File: src/rtl/fetch_pc_predict.sv
// Instruction-fetch front end: PC register plus a direct-mapped BTB/BHT with
// 2-bit saturating counters. The prediction is looked up combinationally from the current PC.
module fetch_pc_predict #(
  parameter int ADDR_BIT = 12,
  parameter int IDX_BIT  = 4
) (
  input  logic                clk,
  input  logic                rst_n,
  input  logic                en,
  input  logic                redirect,
  input  logic [ADDR_BIT-1:0] redirect_pc,
  input  logic                upd_valid,
  input  logic [ADDR_BIT-1:0] upd_pc,
  input  logic                upd_taken,
  input  logic [ADDR_BIT-1:0] upd_target,
  input  logic [1:0]          upd_bht_state,
  output logic [ADDR_BIT-1:0] pc,
  output logic [ADDR_BIT-1:0] pc_4,
  output logic [ADDR_BIT-1:0] pc_guessed,
  output logic [1:0]          bht_state
);

  localparam int TAG_BIT = ADDR_BIT - IDX_BIT - 2;
  localparam int ENTRIES = 1 << IDX_BIT;

  typedef enum logic [1:0] {
    STRONG_NT = 2'b00,
    WEAK_NT   = 2'b01,
    WEAK_T    = 2'b10,
    STRONG_T  = 2'b11
  } cnt_e;

  logic [ADDR_BIT-1:0] r_pc;
  logic                r_valid  [ENTRIES];
  logic [TAG_BIT-1:0]  r_tag    [ENTRIES];
  logic [ADDR_BIT-1:0] r_target [ENTRIES];
  cnt_e                r_cnt    [ENTRIES];

  logic [IDX_BIT-1:0]  w_idx;
  logic [TAG_BIT-1:0]  w_tag;
  logic                w_hit;
  logic                w_pred_taken;
  logic [ADDR_BIT-1:0] w_pc_4;
  logic [ADDR_BIT-1:0] w_next_pc;
  logic [IDX_BIT-1:0]  w_upd_idx;
  logic [TAG_BIT-1:0]  w_upd_tag;
  logic                w_upd_hit;
  logic [1:0]          w_unused;

  function automatic cnt_e sat_cnt(input cnt_e s, input logic taken);
    if (taken) sat_cnt = (s == STRONG_T)  ? STRONG_T  : cnt_e'(s + 2'd1);
    else       sat_cnt = (s == STRONG_NT) ? STRONG_NT : cnt_e'(s - 2'd1);
  endfunction

  // Lookup uses the registered table, so an update in this cycle is seen next cycle.
  assign w_idx        = r_pc[IDX_BIT+1:2];
  assign w_tag        = r_pc[ADDR_BIT-1:IDX_BIT+2];
  assign w_hit        = r_valid[w_idx] && (r_tag[w_idx] == w_tag);
  assign w_pred_taken = w_hit && r_cnt[w_idx][1];
  assign w_pc_4       = r_pc + ADDR_BIT'(4);

  assign w_upd_idx = upd_pc[IDX_BIT+1:2];
  assign w_upd_tag = upd_pc[ADDR_BIT-1:IDX_BIT+2];
  assign w_upd_hit = r_valid[w_upd_idx] && (r_tag[w_upd_idx] == w_upd_tag);
  assign w_unused  = upd_pc[1:0];

  always_comb begin
    w_next_pc = w_pred_taken ? r_target[w_idx] : w_pc_4;
    if (redirect)  w_next_pc = redirect_pc;
    else if (!en)  w_next_pc = r_pc;
  end

  assign pc         = r_pc;
  assign pc_4       = w_pc_4;
  assign pc_guessed = w_pred_taken ? r_target[w_idx] : w_pc_4;
  assign bht_state  = w_hit ? r_cnt[w_idx] : STRONG_NT;

  // NOTE: sequential state uses non-blocking assignments so every register samples pre-edge values.
  always_ff @(posedge clk or negedge rst_n) begin
    if (!rst_n) r_pc <= '0;
    else        r_pc <= w_next_pc;
  end

  // NOTE: the table is reset explicitly because a reset must invalidate every entry at once;
  // this makes it flops rather than a RAM macro, which is fine at this size.
  always_ff @(posedge clk or negedge rst_n) begin
    if (!rst_n) begin
      for (int i = 0; i < ENTRIES; i++) begin
        r_valid[i]  <= 1'b0;
        r_tag[i]    <= '0;
        r_target[i] <= '0;
        r_cnt[i]    <= STRONG_NT;
      end
    end else if (upd_valid) begin
      if (w_upd_hit) begin
        // Train from the state carried down the pipe, not the live entry.
        r_cnt[w_upd_idx] <= sat_cnt(cnt_e'(upd_bht_state), upd_taken);
        if (upd_taken) r_target[w_upd_idx] <= upd_target;
      end else if (upd_taken) begin
        r_valid[w_upd_idx]  <= 1'b1;
        r_tag[w_upd_idx]    <= w_upd_tag;
        r_target[w_upd_idx] <= upd_target;
        r_cnt[w_upd_idx]    <= WEAK_T;
      end
    end
  end

endmodule
File: config.mk
export PLATFORM = asap7
export DESIGN_NAME = fetch_pc_predict
export DESIGN_NICKNAME = d
export VERILOG_FILES = /design/src/rtl/fetch_pc_predict.sv
export SDC_FILE = /design/constraint.sdc
export NUM_CORES = 1
export LEC_CHECK = 0
export BUFFER_PORTS_ARGS = -buffer_cell BUFx2_ASAP7_75t_R
export CORE_ASPECT_RATIO = 1.4
export CORE_UTILIZATION = 30
export CORNER = TC
export DETAILED_ROUTE_END_ITERATION = 12
export PLACE_DENSITY = 0.44
export SYNTH_ARGS = -nofsm -noshare
export SYNTH_HDL_FRONTEND = slang
export SYNTH_SLANG_ARGS = --single-unit
File: constraint.sdc
# times in ps, capacitances in fF
create_clock -name clk -period 400 [get_ports clk]
set_input_delay 40 -clock clk [delete_from_list [all_inputs] [get_ports clk]]
set_output_delay 40 -clock clk [all_outputs]
set_load 0.5 [all_outputs]
== Yosys cells after proc, flatten, opt, wreduce, memory -nomap -nowiden ==
Index checks and enable logic that the tools add are counted.
Operators by class
  reduce and logical (&&, ||, !) cells: 10
  add/sub/neg operators: 3
  eq/ne operators: 3
  mux-type cells: 40
  magnitude comparators: 3
  bitwise operators: 7
Operator list (number)
  $bwmux W192: 1
  $bwmux W96: 1
  $mux W12: 6
  $mux W32: 2
  $bmux W12 S4: 1
  $bmux W6 S4: 2
  $demux W12 S4: 1
  $bwmux W32: 1
  $or A16 B16 Y16: 2
  $mux W6: 5
  $demux W6 S4: 1
  $mux W2: 9
  $and A16 B16 Y16: 1
  $not A16 Y16: 1
  $add A12 B3 Y12 const B: 1
  $eq A6 B6 Y1: 2
  $ge A5 B5 Y1 const B: 2
  $not A4 Y5: 2
  $bmux W1 S4: 2
  $bmux W2 S4: 1
  $demux W2 S4: 1
  $lt A5 B1 Y1 const B: 1
  $mux W1: 5
  $demux W1 S4: 1
  other kinds (9): 14
Word-level totals
  output and inout bits: 38
  bits of input ports: 44
  word-level logic and storage cells: 131
  register bits after elaboration: 348

== Depth between registers and ports, before layout ==
Gate-level depths: netlist of the first run.
  depth after elaboration: 10
  mapped depth: 14
  depth with buffers taken out: 9

== Worst setup path before layout of the first run ==
Ideal clock, no wire load.
  kind: register to output
  start: register r_pc[2] (netlist: pc[2])
  end: output port pc_guessed[5]
  arrival time: 411.6 ps
  data required time: 360.0 ps
  slack: -51.6 ps
  stages on the path, launching flop included: 12
  buffers on the path: 6
  path through: DFFASRHQNx1 -> BUFx3 -> BUFx6f -> BUFx4f -> BUFx4f -> BUFx3 -> BUFx2 -> OA211x2 -> OR4x1 -> AO222x2 -> OR5x1 -> AND2x2
On the way
  word-level cells in the longest chain between the ends: 8
RTL lines
  start, declared: line 33  | logic [ADDR_BIT-1:0] r_pc;
  start signal, assigned: line 81  | else r_pc <= w_next_pc;
  $not A4 Y5 (not written as such): line 58, 59, 75
  $bmux W6 S4: line 58  | assign w_hit = r_valid[w_idx] && (r_tag[w_idx] == w_tag);
  $mux W6 (not written as such) (2 in series): line 58
  $eq A6 B6 Y1: line 58
  $logic_and A1 B1 Y1: line 58
  $logic_and A1 B1 Y1: line 59  | assign w_pred_taken = w_hit && r_cnt[w_idx][1];
  $mux W12 (*): line 75  | assign pc_guessed = w_pred_taken ? r_target[w_idx] : w_pc_4;
  end, declared: line 19  | output logic [ADDR_BIT-1:0] pc_guessed,
Mark *: on every way between the ends. The rest lies on a longest branch, timed or not. The select of a mux whose other input is x is not followed.

== Worst setup path after layout of the first run ==
  start: register r_pc[2] (netlist: pc[2])
  end: output port pc_guessed[3]
The elaborated chain is that of the path after synthesis.

==> summary.txt, run 1 <==
Timing
  – Unrepaired setup endpoints after global routing: yes
  – Max-slew violation count: 0
  – Slew at the pin closest to its max-slew limit: 237 ps
  – Crit path time final: 574 ps
  – Fmax: around 1700 MHz
  – Final hold slack: 6.83 ps
  – Min setup slack post-route: -174 ps
  – Final hold vios: 0
  – Period Utilization, post-route: 144%
  – Final setup fails: 177
  – Rel. slew slack: between 20% and 30%
  – Clk_skew: between 10 and 15 ps

Global route
  – Vias in the first global route: 21500
  – Global Route Usage Sum: 10.5%
  – Global route total overflow: 0
  – First-pass GRT wire length: approximately 15000 um
  – Largest net degree at the start of global routing: 79

Critical path
  – WP depth: 13
  – CP startpoint kind: flop
  – Max stage delay cell, worst path: DFFASRHQNx1
  – Slowest stage delay, CP: 67 ps
  – R2R setup slack: -84 ps
  – Critical path buffers and inverters: 4
  – R2r startpoint: pc[2]
  – Crit. Startpoint: pc[2]
  – Worst EP required: around 360 ps
  – CP Class: reg -> out
  – Crit-path cells: BUFx6f -> BUFx12f -> NOR2x2 -> AO21x1 -> AO32x1 -> OR4x1 -> NAND3x1 -> AND4x2 -> NAND2x2 -> BUFx3 -> OR5x1 -> AND2x2 -> BUFx3
  – CP endpoint: pc_guessed[3]
  – R2R cell count: 14
  – Worst path top cell family by delay: simple AND/OR/NAND/NOR gates
  – Worst path arrival time: 534 ps
  – Critical path endpoint category: output pin
  – Critical path's most frequent cell: BUFx3
  – Critical Path Fanout Max: 7
  – R2r endpoint: pc[0]

Synth
  – Ys async rst share: 100%
  – Synth top area share: 43.0%
  – Area leader, netlist: DFFASRHQNx1
  – Flops & latches, synth: 348
  – Top cells by area, synth: DFFASRHQNx1 43%, NAND2x1 9.3%, OA211x2 7.6%
  – Synth Instances: 2240
  – Area share of fa/ha/maj cells after synthesis: 0.0855%
  – Simple-Gate Fraction of Synth Area: 20.5%
  – Synth Area per Inst: 0.137 um^2
  – Warnings, synthesis: 1
  – Synth unique cells: 46
  – Fraction of synthesized cell area in xor and xnor cells: 0.575%
  – Largest family of logic cells by synthesized area: compound AO/OA/AOI/OAI gates
  – Synth Cell Area: roughly 310 um^2
  – Post-synthesis sequential area ratio: 43.0%
  – Compound-Gate Fraction of Synth Area: 27.1%
  – Post-synth top flop: DFFASRHQNx1

Pwr
  – Peak supply drop: approximately 5.6 mV
  – Power Density: 8690 mW/mm^2
  – Leak: 313 nW
  – Power Total: 3.31 mW

Drt
  – WL/cell: roughly 3.1 um
  – Vias per inst: 7.50
  – Initial DRT Pass Iterations: 4
  – Via Count: around 25000
  – Antenna-violating nets left: 0
  – Final WL: around 10000 um
  – DR DRC count: 0
  – M4 WL: roughly 770 um
  – Detailed router's first-iteration violation count: just under 600
  – Routed length on M2: 3880 um
  – M3 routed WL: 5540 um

Place
  – GPL Wtd Cong: 0.611
  – Placed insts: approximately 3200
  – Port bufs: slightly below 80
  – Post-DP HPWL: 7350 um

Run status
  – Status: finished, violations left
  – Failing checks: setup timing

Floorplanning
  – FP Rows: ~140
  – Placeable Area: 0.00101 mm^2
  – Io pins: 82
  – Die area: around 0.0012 mm^2
  – Initial Utilization: 30.3%
  – Die height: around 40 um
  – Die span in x: about 29 um

Layout
  – Post-Layout Cell Count: 3296
  – Area grow syn2layout: 23.9%
  – Antenna diodes: 0
  – Share of cells above drive strength 1: 38.7%
  – Final #Nets: 2976

Clock tree
  – Total CTS buffers: 22
  – # clock sinks: 348
  – # H-tree levels: 1
  – Max clock buf depth: 3
  – CTS tree: built
  – Clock Latency Late Sink: 97 ps
  – Clock root cell: BUFx8
  – Worst-path clk slew: 16 ps

Min path
  – Hold Crit Class: in -> reg

Job
  – Max-cap violations: 0
-- power by group --
group	switching, mW	total, mW	internal, mW
clock	0.392	0.833	0.441
sequential	0.146	1.30	1.15
combinational	0.556	1.18	0.621
total	1.09	3.31	2.21
-- placed cells by master (no fill, tap or decap), types with 16 or more instances in the layout --
cell	count
AND2x2	80
AND3x1	76
AO21x1	220
BUFx12f	21
BUFx16f	20
BUFx2	121
BUFx3	275
BUFx6f	94
DFFASRHQNx1	348
INVx1	223
NAND2x1	313
NOR2x1	53
NOR2x2	16
OA211x2	199
OA21x2	190
OAI21x1	67
OAI22x1	17
OR3x1	53
OR5x1	18
TIEHIx1	348
-- sequential cells by signal, indices dropped and copies added, names as in the netlist --
| name | count |
|---|---|
| r_target | 192 |
| r_valid | 16 |
| r_cnt | 32 |
| pc | 12 |
| r_tag | 96 |
-- final cells by class --
type | instances | area [um^2]
Fill cell | 5098 | 633
Multi-Input combinational cell | 1473 | 151
Sequential cell | 348 | 132
Timing Repair Buffer | 514 | 52.9
Tie cell | 348 | 15.2
Tap cell | 348 | 10.1
Inverter | 225 | 9.91
Clock buffer | 34 | 8.41
Clock inverter | 6 | 0.729
-- worst min-delay path: stages --
cell and delay, ps:
BUFx2 15, BUFx2 21, AO22x1 22, AO21x1 17
-- worst min-delay path by stage --
| stage | start | to | slack (ps) | cells past startpoint |
|---|---|---|---|---|
| after floorplan | rst_n | pc[0] | 19 | 0 |
| after global placement | rst_n | r_tag[78] | 57 | 1 |
| after detailed placement | r_cnt[16] | r_cnt[16] | 56 | 1 |
| after CTS | redirect_pc[1] | pc[1] | 0.1 | 6 |
| after global routing | redirect_pc[7] | pc[7] | 2 | 4 |
| final | redirect_pc[7] | pc[7] | 7 | 4 |
-- stage by stage --
stage	setup WS, ps	area [um^2]	util (%)	TNS, ps
2_1_floorplan	-26.9	324	-	-163
3_3_place_gp	-83.3	356	35.1	-10108
3_5_place_dp	-84.9	356	35.1	-10158
4_1_cts	-174	378	37.3	-9019
5_1_grt	-191	380	37.5	-11373
6_report	-174	380	37.5	-10490
-- metal layers --
layer  track usage [%]  vias up  share of wire, %
M7                   0        -                 0
M5                1.37        0               1.9
M3                23.7     1299                53
M1                   -     8676                 -
M2                23.9    14600                37
M4                1.76      108               7.4
M6                   0        0                 0
-- kinds of logic after synthesis --
| group | after synthesis |
|---|---|
| adders and majority gates | 2 |
| and+or+nand+nor | 688 |
| buffers and inverters | 419 |
| AOI/OAI and AO/OA | 771 |
| other | 1 |
| DFF | 348 |
| xor gates and xnor gates | 11 |
-- cells in the mapped netlist (19+ instances only) --
library cell	number
OR3x1	54
NOR2x1	58
DFFASRHQNx1	348
OAI21x1	67
AO21x1	220
INVx1	224
AND2x2	84
OA21x2	190
AND3x1	78
BUFx2	158
NAND2x1	326
OR2x2	19
OA211x2	199
-- timing repair --
action                                  in CTS  in global routing
endpoints found under the setup margin     178                178
cloned                                       8                  1
hold endpoints to repair                   214                  0
hold buffers                                48                  0
pin swaps                                   55                 27
setup buffers                               24                  7
Power figures use the tool's default switching activity.
==> run 2: changes to the inputs <==
--- a/config.mk
+++ b/config.mk
@@ -10,6 +10,7 @@
 export CORE_UTILIZATION = 30
 export CORNER = TC
 export DETAILED_ROUTE_END_ITERATION = 12
+export GPL_TIMING_DRIVEN = 0
 export PLACE_DENSITY = 0.44
 export SYNTH_ARGS = -nofsm -noshare
 export SYNTH_HDL_FRONTEND = slang
==> run 2 against run 1 <==
Effect of this change: the flow still finishes with violations (setup timing); clock-buffer cell count up 1; flip-flop and latch count unchanged; non-clock buffer count is 65 lower; sequential power about the same; worst hold slack got worse by 0.88 ps; combinational power decreased by 5%; global-route usage rose by 1.9 points; utilization is 0.52 points lower; clock skew grew 0.62 ps.
==> summary.txt, run 2 (synthesis results as in run 1) <==
Timing
  – Final setup fails: 179 (was 177)
  – Clk_skew: 11.4 ps (was 10.8 ps)
  – Final hold vios: 0 (unchanged)
  – Fmax: 1680 MHz (was 1740 MHz)
  – Slew at the pin closest to its max-slew limit: 245 ps (was 237 ps)
  – Rel. slew slack: 23.5% (was 26.0%)
  – Min setup slack post-route: -195 ps (was -174 ps)
  – Period Utilization, post-route: 149% (was 144%)
  – Crit path time final: 595 ps (was 574 ps)
  – Unrepaired setup endpoints after global routing: yes (unchanged)
  – Max-slew violation count: 0 (unchanged)

Floorplanning
  – FP Rows: 139 (unchanged)
  – Initial Utilization: 30.3% (unchanged)
  – Die area: 0.00116 mm^2 (unchanged)
  – Placeable Area: 0.00101 mm^2 (unchanged)
  – Die height: 39.8 um (unchanged)
  – Die span in x: 29.0 um (unchanged)
  – Io pins: 82 (unchanged)

Drt
  – Detailed router's first-iteration violation count: 558 (was 578)
  – DR DRC count: 0 (unchanged)
  – Initial DRT Pass Iterations: 5 (was 4)
  – Final WL: 12300 um (was 10400 um)
  – Vias per inst: 7.87 (was 7.50)
  – M3 routed WL: 6660 um (was 5540 um)
  – Routed length on M2: 4190 um (was 3880 um)
  – M4 WL: 888 um (was 768 um)
  – Antenna-violating nets left: 0 (unchanged)
  – WL/cell: 3.80 um (was 3.15 um)
  – Via Count: 25400 (was 24700)

Run status
  – Status: finished, violations left (unchanged)
  – Failing checks: setup timing (unchanged)

Layout
  – Largest register FFs: 192 (unchanged)
  – Share of cells above drive strength 1: 37.2% (was 38.7%)
  – Final instance area: 375 um^2 (was 380 um^2)
  – Post-Layout Cell Count: 3230 (was 3296)
  – Most frequent cells in the layout: 348 x DFFASRHQNx1, 348 x TIEHIx1, 315 x NAND2x1 (was 348 x DFFASRHQNx1, 348 x TIEHIx1, 313 x NAND2x1)
  – Biggest register: r_target (unchanged)
  – # fillers: 5148 (was 5098)
  – Post-Route Utilization: 37.0% (was 37.5%)
  – Antenna diodes: 0 (unchanged)
  – Final #Nets: 2910 (was 2976)
  – Area grow syn2layout: 22.2% (was 23.9%)
  – Top flop regs: r_target x192, r_tag x96, r_cnt x32 (unchanged)

Global route
  – Global Route Usage Sum: 12.4% (was 10.5%)
  – Largest net degree at the start of global routing: 85 (was 79)
  – Vias in the first global route: 21900 (was 21500)
  – First-pass GRT wire length: 16500 um (was 14600 um)
  – Global route total overflow: 0 (unchanged)

Clock tree
  – # clock sinks: 348 (unchanged)
  – Worst-path clk slew: 19 ps (was 16 ps)
  – CTS tree: built (unchanged)
  – Clock root cell: BUFx8 (unchanged)
  – Total CTS buffers: 22 (unchanged)
  – Clock Latency Late Sink: 99 ps (was 97 ps)
  – # H-tree levels: 1 (unchanged)
  – Max clock buf depth: 3 (unchanged)

Pwr
  – Psw: 1.12 mW (was 1.09 mW)
  – P_int: 2.16 mW (was 2.21 mW)
  – Power Total: 3.28 mW (was 3.31 mW)
  – Power Density: 8760 mW/mm^2 (was 8690 mW/mm^2)
  – Sw frac: 34.2% (was 33.1%)
  – Leak: 303 nW (was 313 nW)
  – Peak supply drop: 6.16 mV (was 5.57 mV)
  – Clk pwr share: 25.8% (was 25.2%)
  – Register share of total power: 40.1% (was 39.2%)
  – Logic pwr share: 34.2% (was 35.6%)

Place
  – GPL Wtd Cong: 0.671 (was 0.611)
  – Placement Setup Slack: -123 ps (was -84.9 ps)
  – Post-DP HPWL: 9100 um (was 7350 um)
  – Dpl cell area: 342 um^2 (was 356 um^2)
  – Port bufs: 76 (was 79)
  – Placed insts: 3015 (was 3170)

Critical path
  – CP Class: reg -> out (unchanged)
  – Worst path arrival time: 555 ps (was 534 ps)
  – Critical Path Fanout Max: 10 (was 7)
  – Worst EP required: 360 ps (about the same)
  – CP startpoint kind: flop (unchanged)
  – Critical path endpoint category: output pin (unchanged)

Min path
  – Hold Crit Class: in -> async (was in -> reg)

Job
  – Max-cap violations: 0 (unchanged)
run 2: cell types whose count changed in the layout (fill, tap and decap cells not counted), moves of 4 or more:
cell     before  now
BUFx3       275   78
BUFx2       121  250
BUFx6f       94   72
BUFx12f      21   37
BUFx4f        3   11
BUFx24        0    4
run 2: metal layers:
layer / track usage (%) / share of wire (%) / up-vias
M3: 28.7 / 54 / 1546
M5: 3.39 / 4.3 / 6
M6: 0 / 0.024 / 2
M2: 25.5 / 34 / 15100
M7: 0 / 0.024 / -
M4: 2.13 / 7.2 / 202
M1: - / - / 8544
run 2: stage by stage:
| step | hold slack [ps] | TNS (ps) |
|---|---|---|
| 5_1_grt | 2.29 | -11967 |
| 2_1_floorplan | 18.8 | -163 |
| 6_report | 5.95 | -10405 |
| 3_5_place_dp | 48.1 | -15160 |
| 4_1_cts | 0.229 | -10243 |
| 3_3_place_gp | 56.1 | -123326 |
run 2: worst paths after layout:
kind                            endpoint  slack, ps  cells past startpoint            from
max in group asynchronous   r_target[56]        209                      6           rst_n
hold reg to reg                r_cnt[14]         57                      1       r_cnt[14]
setup reg to reg                   pc[1]       -110                     19           pc[2]
min in group clk           r_target[131]          8                      4  upd_target[11]
setup / recovery           pc_guessed[4]       -195                     12           pc[3]
hold / removal                 r_tag[19]          6                      5           rst_n
run 2: critical path: stages, from the launching register on:
cell,delay (ps)
DFFASRHQNx1,76
BUFx6f,32
AND2x2,35
BUFx4f,33
AO22x1,40
OR3x1,35
NAND2x1,16
AND5x1,43
AND3x4,35
BUFx12f,20
OR2x2,19
OA21x2,27
BUFx3,19
run 2: layout make-up:
class / instances / area [um^2] / share of cell area [%]
Inverter: 225 / 9.90 / 2.64
Sequential cell: 348 / 132 / 35.2
Multi-Input combinational cell: 1472 / 150 / 40.1
Buffer: 187 / 20.4 / 5.45
Clock inverter: 5 / 0.642 / 0.171
Clock buffer: 35 / 8.59 / 2.29
Tie cell: 348 / 15.2 / 4.06
Timing Repair Buffer: 262 / 27.8 / 7.42
Tap cell: 348 / 10.1 / 2.71
run 2: what timing repair did:
item / in CTS / in global routing
gates cloned: 14 / 1
endpoints found under the hold margin: 159 / 0
setup endpoints to repair: 181 / 179
hold buffers: 76 / 0
pin swaps: 57 / 38
setup buffers: 71 / 29
run 2: power by group through the flow:
stage                     logic, mW  registers (mW)  clock network [mW]
after floorplan               0.807            1.30                   0
after global placement         1.02            1.35                   0
after detailed placement       1.04            1.33                   0
after CTS                      1.10            1.32               0.856
after global routing           1.16            1.32               0.885
final                          1.12            1.32               0.847
==> run 3: changes to the inputs <==
--- a/config.mk
+++ b/config.mk
@@ -11,6 +11,7 @@
 export CORNER = TC
 export DETAILED_ROUTE_END_ITERATION = 12
 export GPL_TIMING_DRIVEN = 0
+export MAX_ROUTING_LAYER = M5
 export PLACE_DENSITY = 0.44
 export SYNTH_ARGS = -nofsm -noshare
 export SYNTH_HDL_FRONTEND = slang
==> run 3 against run 2 <==
Effect of this change: the flow still finishes with violations (setup timing); worst hold slack barely moved; critical path depth is 3 higher; first-iteration DRC count down 5.2%; sequential power about the same; flip-flop and latch count stayed put; utilization barely moved; via count fell by 0.22%; maximum frequency down 0.53%; clock power about the same; register-to-register slack lost 2 ps; non-clock buffer count fell by 3; die area stayed put; critical path type unchanged; largest cell class unchanged; largest power group unchanged.
==> summary.txt, run 3 (synthesis results as in run 1) <==
Drt
  – Vias per inst: 7.86 (was 7.87)
  – Final WL: 12300 um (about the same)
  – Via Count: 25400 (about the same)
  – WL/cell: 3.80 um (about the same)
  – Initial DRT Pass Iterations: 4 (was 5)
  – Detailed router's first-iteration violation count: 529 (was 558)
  – Antenna-violating nets left: 0 (unchanged)
  – DR DRC count: 0 (unchanged)

Pwr
  – Sw frac: 34.3% (was 34.2%)
  – Logic pwr share: 34.2% (about the same)
  – P_int: 2.16 mW (about the same)
  – Psw: 1.13 mW (was 1.12 mW)
  – Register share of total power: 40.0% (was 40.1%)
  – Peak supply drop: 6.19 mV (was 6.16 mV)
  – Power Density: 8770 mW/mm^2 (was 8760 mW/mm^2)
  – Clk pwr share: 25.8% (about the same)
  – Power Total: 3.29 mW (was 3.28 mW)
  – Leak: 303 nW (about the same)

Clock tree
  – # clock sinks: 348 (unchanged)
  – Total CTS buffers: 22 (unchanged)
  – Max clock buf depth: 3 (unchanged)
  – Clock Latency Late Sink: 99 ps (about the same)
  – Clock root cell: BUFx8 (unchanged)
  – CTS tree: built (unchanged)
  – # H-tree levels: 1 (unchanged)
  – Worst-path clk slew: 19 ps (about the same)

Critical path
  – WP depth: 15 (was 12)
  – R2R setup slack: -112 ps (was -110 ps)
  – Worst path top cell family by delay: buffers and inverters (was simple AND/OR/NAND/NOR gates)
  – R2R cell count: 18 (was 19)
  – Crit. Startpoint: pc[2] (was pc[3])
  – Worst path arrival time: 558 ps (was 555 ps)
  – Critical path's most frequent cell: BUFx12f
  – Critical path endpoint category: output pin (unchanged)
  – CP endpoint: pc_guessed[5] (was pc_guessed[4])
  – Max stage delay cell, worst path: DFFASRHQNx1 (unchanged)
  – Worst EP required: 360 ps (about the same)
  – Critical path buffers and inverters: 6 (was 4)
  – R2r endpoint: pc[1] (unchanged)
  – Crit-path cells: BUFx6f -> BUFx12f -> BUFx12f -> BUFx6f -> NAND2x1 -> OA211x2 -> AO21x2 -> OR3x1 -> AO21x1 -> OA221x2 -> AND3x4 -> BUFx12f -> OR2x2 -> AND2x2 -> BUFx3 (was BUFx6f -> AND2x2 -> BUFx4f -> AO22x1 -> OR3x1 -> NAND2x1 -> AND5x1 -> AND3x4 -> BUFx12f -> OR2x2 -> OA21x2 -> BUFx3)
  – Slowest stage delay, CP: 65 ps (was 76 ps)
  – R2r startpoint: pc[2] (unchanged)
  – CP startpoint kind: flop (unchanged)
  – Critical Path Fanout Max: 10 (unchanged)
  – CP Class: reg -> out (unchanged)

Place
  – Post-DP HPWL: 9100 um (unchanged)
  – GPL Wtd Cong: 0.766 (was 0.671)
  – Placement Setup Slack: -123 ps (about the same)
  – Dpl cell area: 342 um^2 (unchanged)
  – Port bufs: 76 (unchanged)

Min path
  – Hold Crit Class: in -> async (unchanged)

Floorplanning
  – Die span in x: 29.0 um (unchanged)
  – FP Rows: 139 (unchanged)
  – Placeable Area: 0.00101 mm^2 (unchanged)
  – Die height: 39.8 um (unchanged)
  – Initial Utilization: 30.3% (unchanged)
  – Io pins: 82 (unchanged)
  – Die area: 0.00116 mm^2 (unchanged)

Layout
  – Top flop regs: r_target x192, r_tag x96, r_cnt x32 (unchanged)
  – Area grow syn2layout: 22.0% (was 22.2%)
  – Final instance area: 375 um^2 (about the same)
  – Final #Nets: 2907 (was 2910)
  – Largest register FFs: 192 (unchanged)
  – Antenna diodes: 0 (unchanged)
  – Share of cells above drive strength 1: 37.1% (was 37.2%)
  – Biggest register: r_target (unchanged)
  – Most frequent cells in the layout: 348 x DFFASRHQNx1, 348 x TIEHIx1, 315 x NAND2x1 (unchanged)

Global route
  – First-pass GRT wire length: 16500 um (about the same)
  – Largest net degree at the start of global routing: 85 (unchanged)
  – Global Route Usage Sum: 16.2% (was 12.4%)
  – Global route total overflow: 0 (unchanged)
  – Vias in the first global route: 21800 (was 21900)

Timing
  – Min setup slack post-route: -198 ps (was -195 ps)
  – TNS Setup: -10839 ps (was -10405 ps)
  – Final setup fails: 179 (unchanged)
  – Slew at the pin closest to its max-slew limit: 256 ps (was 245 ps)
  – Unrepaired setup endpoints after global routing: yes (unchanged)
  – Final hold slack: 5.93 ps (was 5.95 ps)
  – Rel. slew slack: 19.9% (was 23.5%)
  – Max-slew violation count: 0 (unchanged)
  – Clk_skew: 11.2 ps (was 11.4 ps)
  – Crit path time final: 598 ps (was 595 ps)
  – Fmax: 1670 MHz (was 1680 MHz)
  – Period Utilization, post-route: 150% (was 149%)
  – Final hold vios: 0 (unchanged)

Job
  – Max-cap violations: 0 (unchanged)

Run status
  – Failing checks: setup timing (unchanged)
  – Status: finished, violations left (unchanged)
==> run 3: changes by cell type in the layout (fill, tap and decap cells not counted) <==
cell	delta
BUFx3	-2
BUFx6f	-2
BUFx4f	+1
==> run 3: how the worst min path moves through the flow <==
stage                              start      endpoint  slack [ps]  depth (start not counted)
after floorplan                    rst_n         pc[0]          19                          0
after global placement         r_cnt[14]     r_cnt[14]          56                          1
after detailed placement           rst_n     r_tag[19]          48                          1
after CTS                  upd_target[4]  r_target[28]         0.1                          4
after global routing      upd_target[11]  r_target[35]           2                          4
final                              rst_n     r_tag[19]           6                          5
==> run 3: worst register-to-register path, stage by stage, from the launching register on <==
cell and delay, ps:
DFFASRHQNx1 65, BUFx6f 28, BUFx12f 25, BUFx12f 19
BUFx6f 26, NAND2x1 7, OA211x2 35, AO21x2 34
OR3x1 35, AO21x1 24, OA221x2 33, AND3x4 31
BUFx6f 21, BUFx12f 19, BUFx6f 19, BUFx6f 16
BUFx6f 15, AO21x1 23, OAI22x1 16
==> run 3: power by group through the flow <==
stage | registers (mW) | logic [mW] | clock network [mW]
6_report | 1.32 | 1.12 | 0.848
5_1_grt | 1.32 | 1.16 | 0.885
4_1_cts | 1.32 | 1.10 | 0.856
3_5_place_dp | 1.33 | 1.04 | 0
3_3_place_gp | 1.35 | 1.02 | 0
2_1_floorplan | 1.30 | 0.807 | 0
==> run 3: area by class of cell <==
class,instances,area (um^2)
Clock inverter,5,0.642
Inverter,225,9.90
Timing Repair Buffer,259,27.5
Buffer,187,20.4
Sequential cell,348,132
Clock buffer,35,8.59
Fill cell,5150,639
Multi-Input combinational cell,1472,150
Tie cell,348,15.2
Tap cell,348,10.1
==> run 3: per-layer routing <==
layer  part of all wire (%)  global-route usage [%]  vias to the layer above  routed length [um]
M1                        -                       -                     8538                   -
M2                       34                    25.6                    15100                4220
M3                       55                    28.9                     1472                6710
M4                      6.9                    2.01                      216                 851
M5                      4.0                    3.16                        0                 488
M6                        0                       -                        0                   0
M7                        0                       -                        -                   0
==> run 3: metrics by stage <==
stage / util, % / instances
final: 37.0 / 3227
after global routing: 37.0 / 3227
after CTS: 36.7 / 3209
after detailed placement: 33.7 / 3015
after global placement: 33.6 / 3011
after floorplan: - / 2587
==> run 3: repair_timing <==
action                                  4_1_cts  5_1_grt
endpoints found under the setup margin      181      179
pin swaps                                    57       36
endpoints found under the hold margin       159        0
gates cloned                                 14        0
hold buffers                                 76        0
setup buffers                                71       27
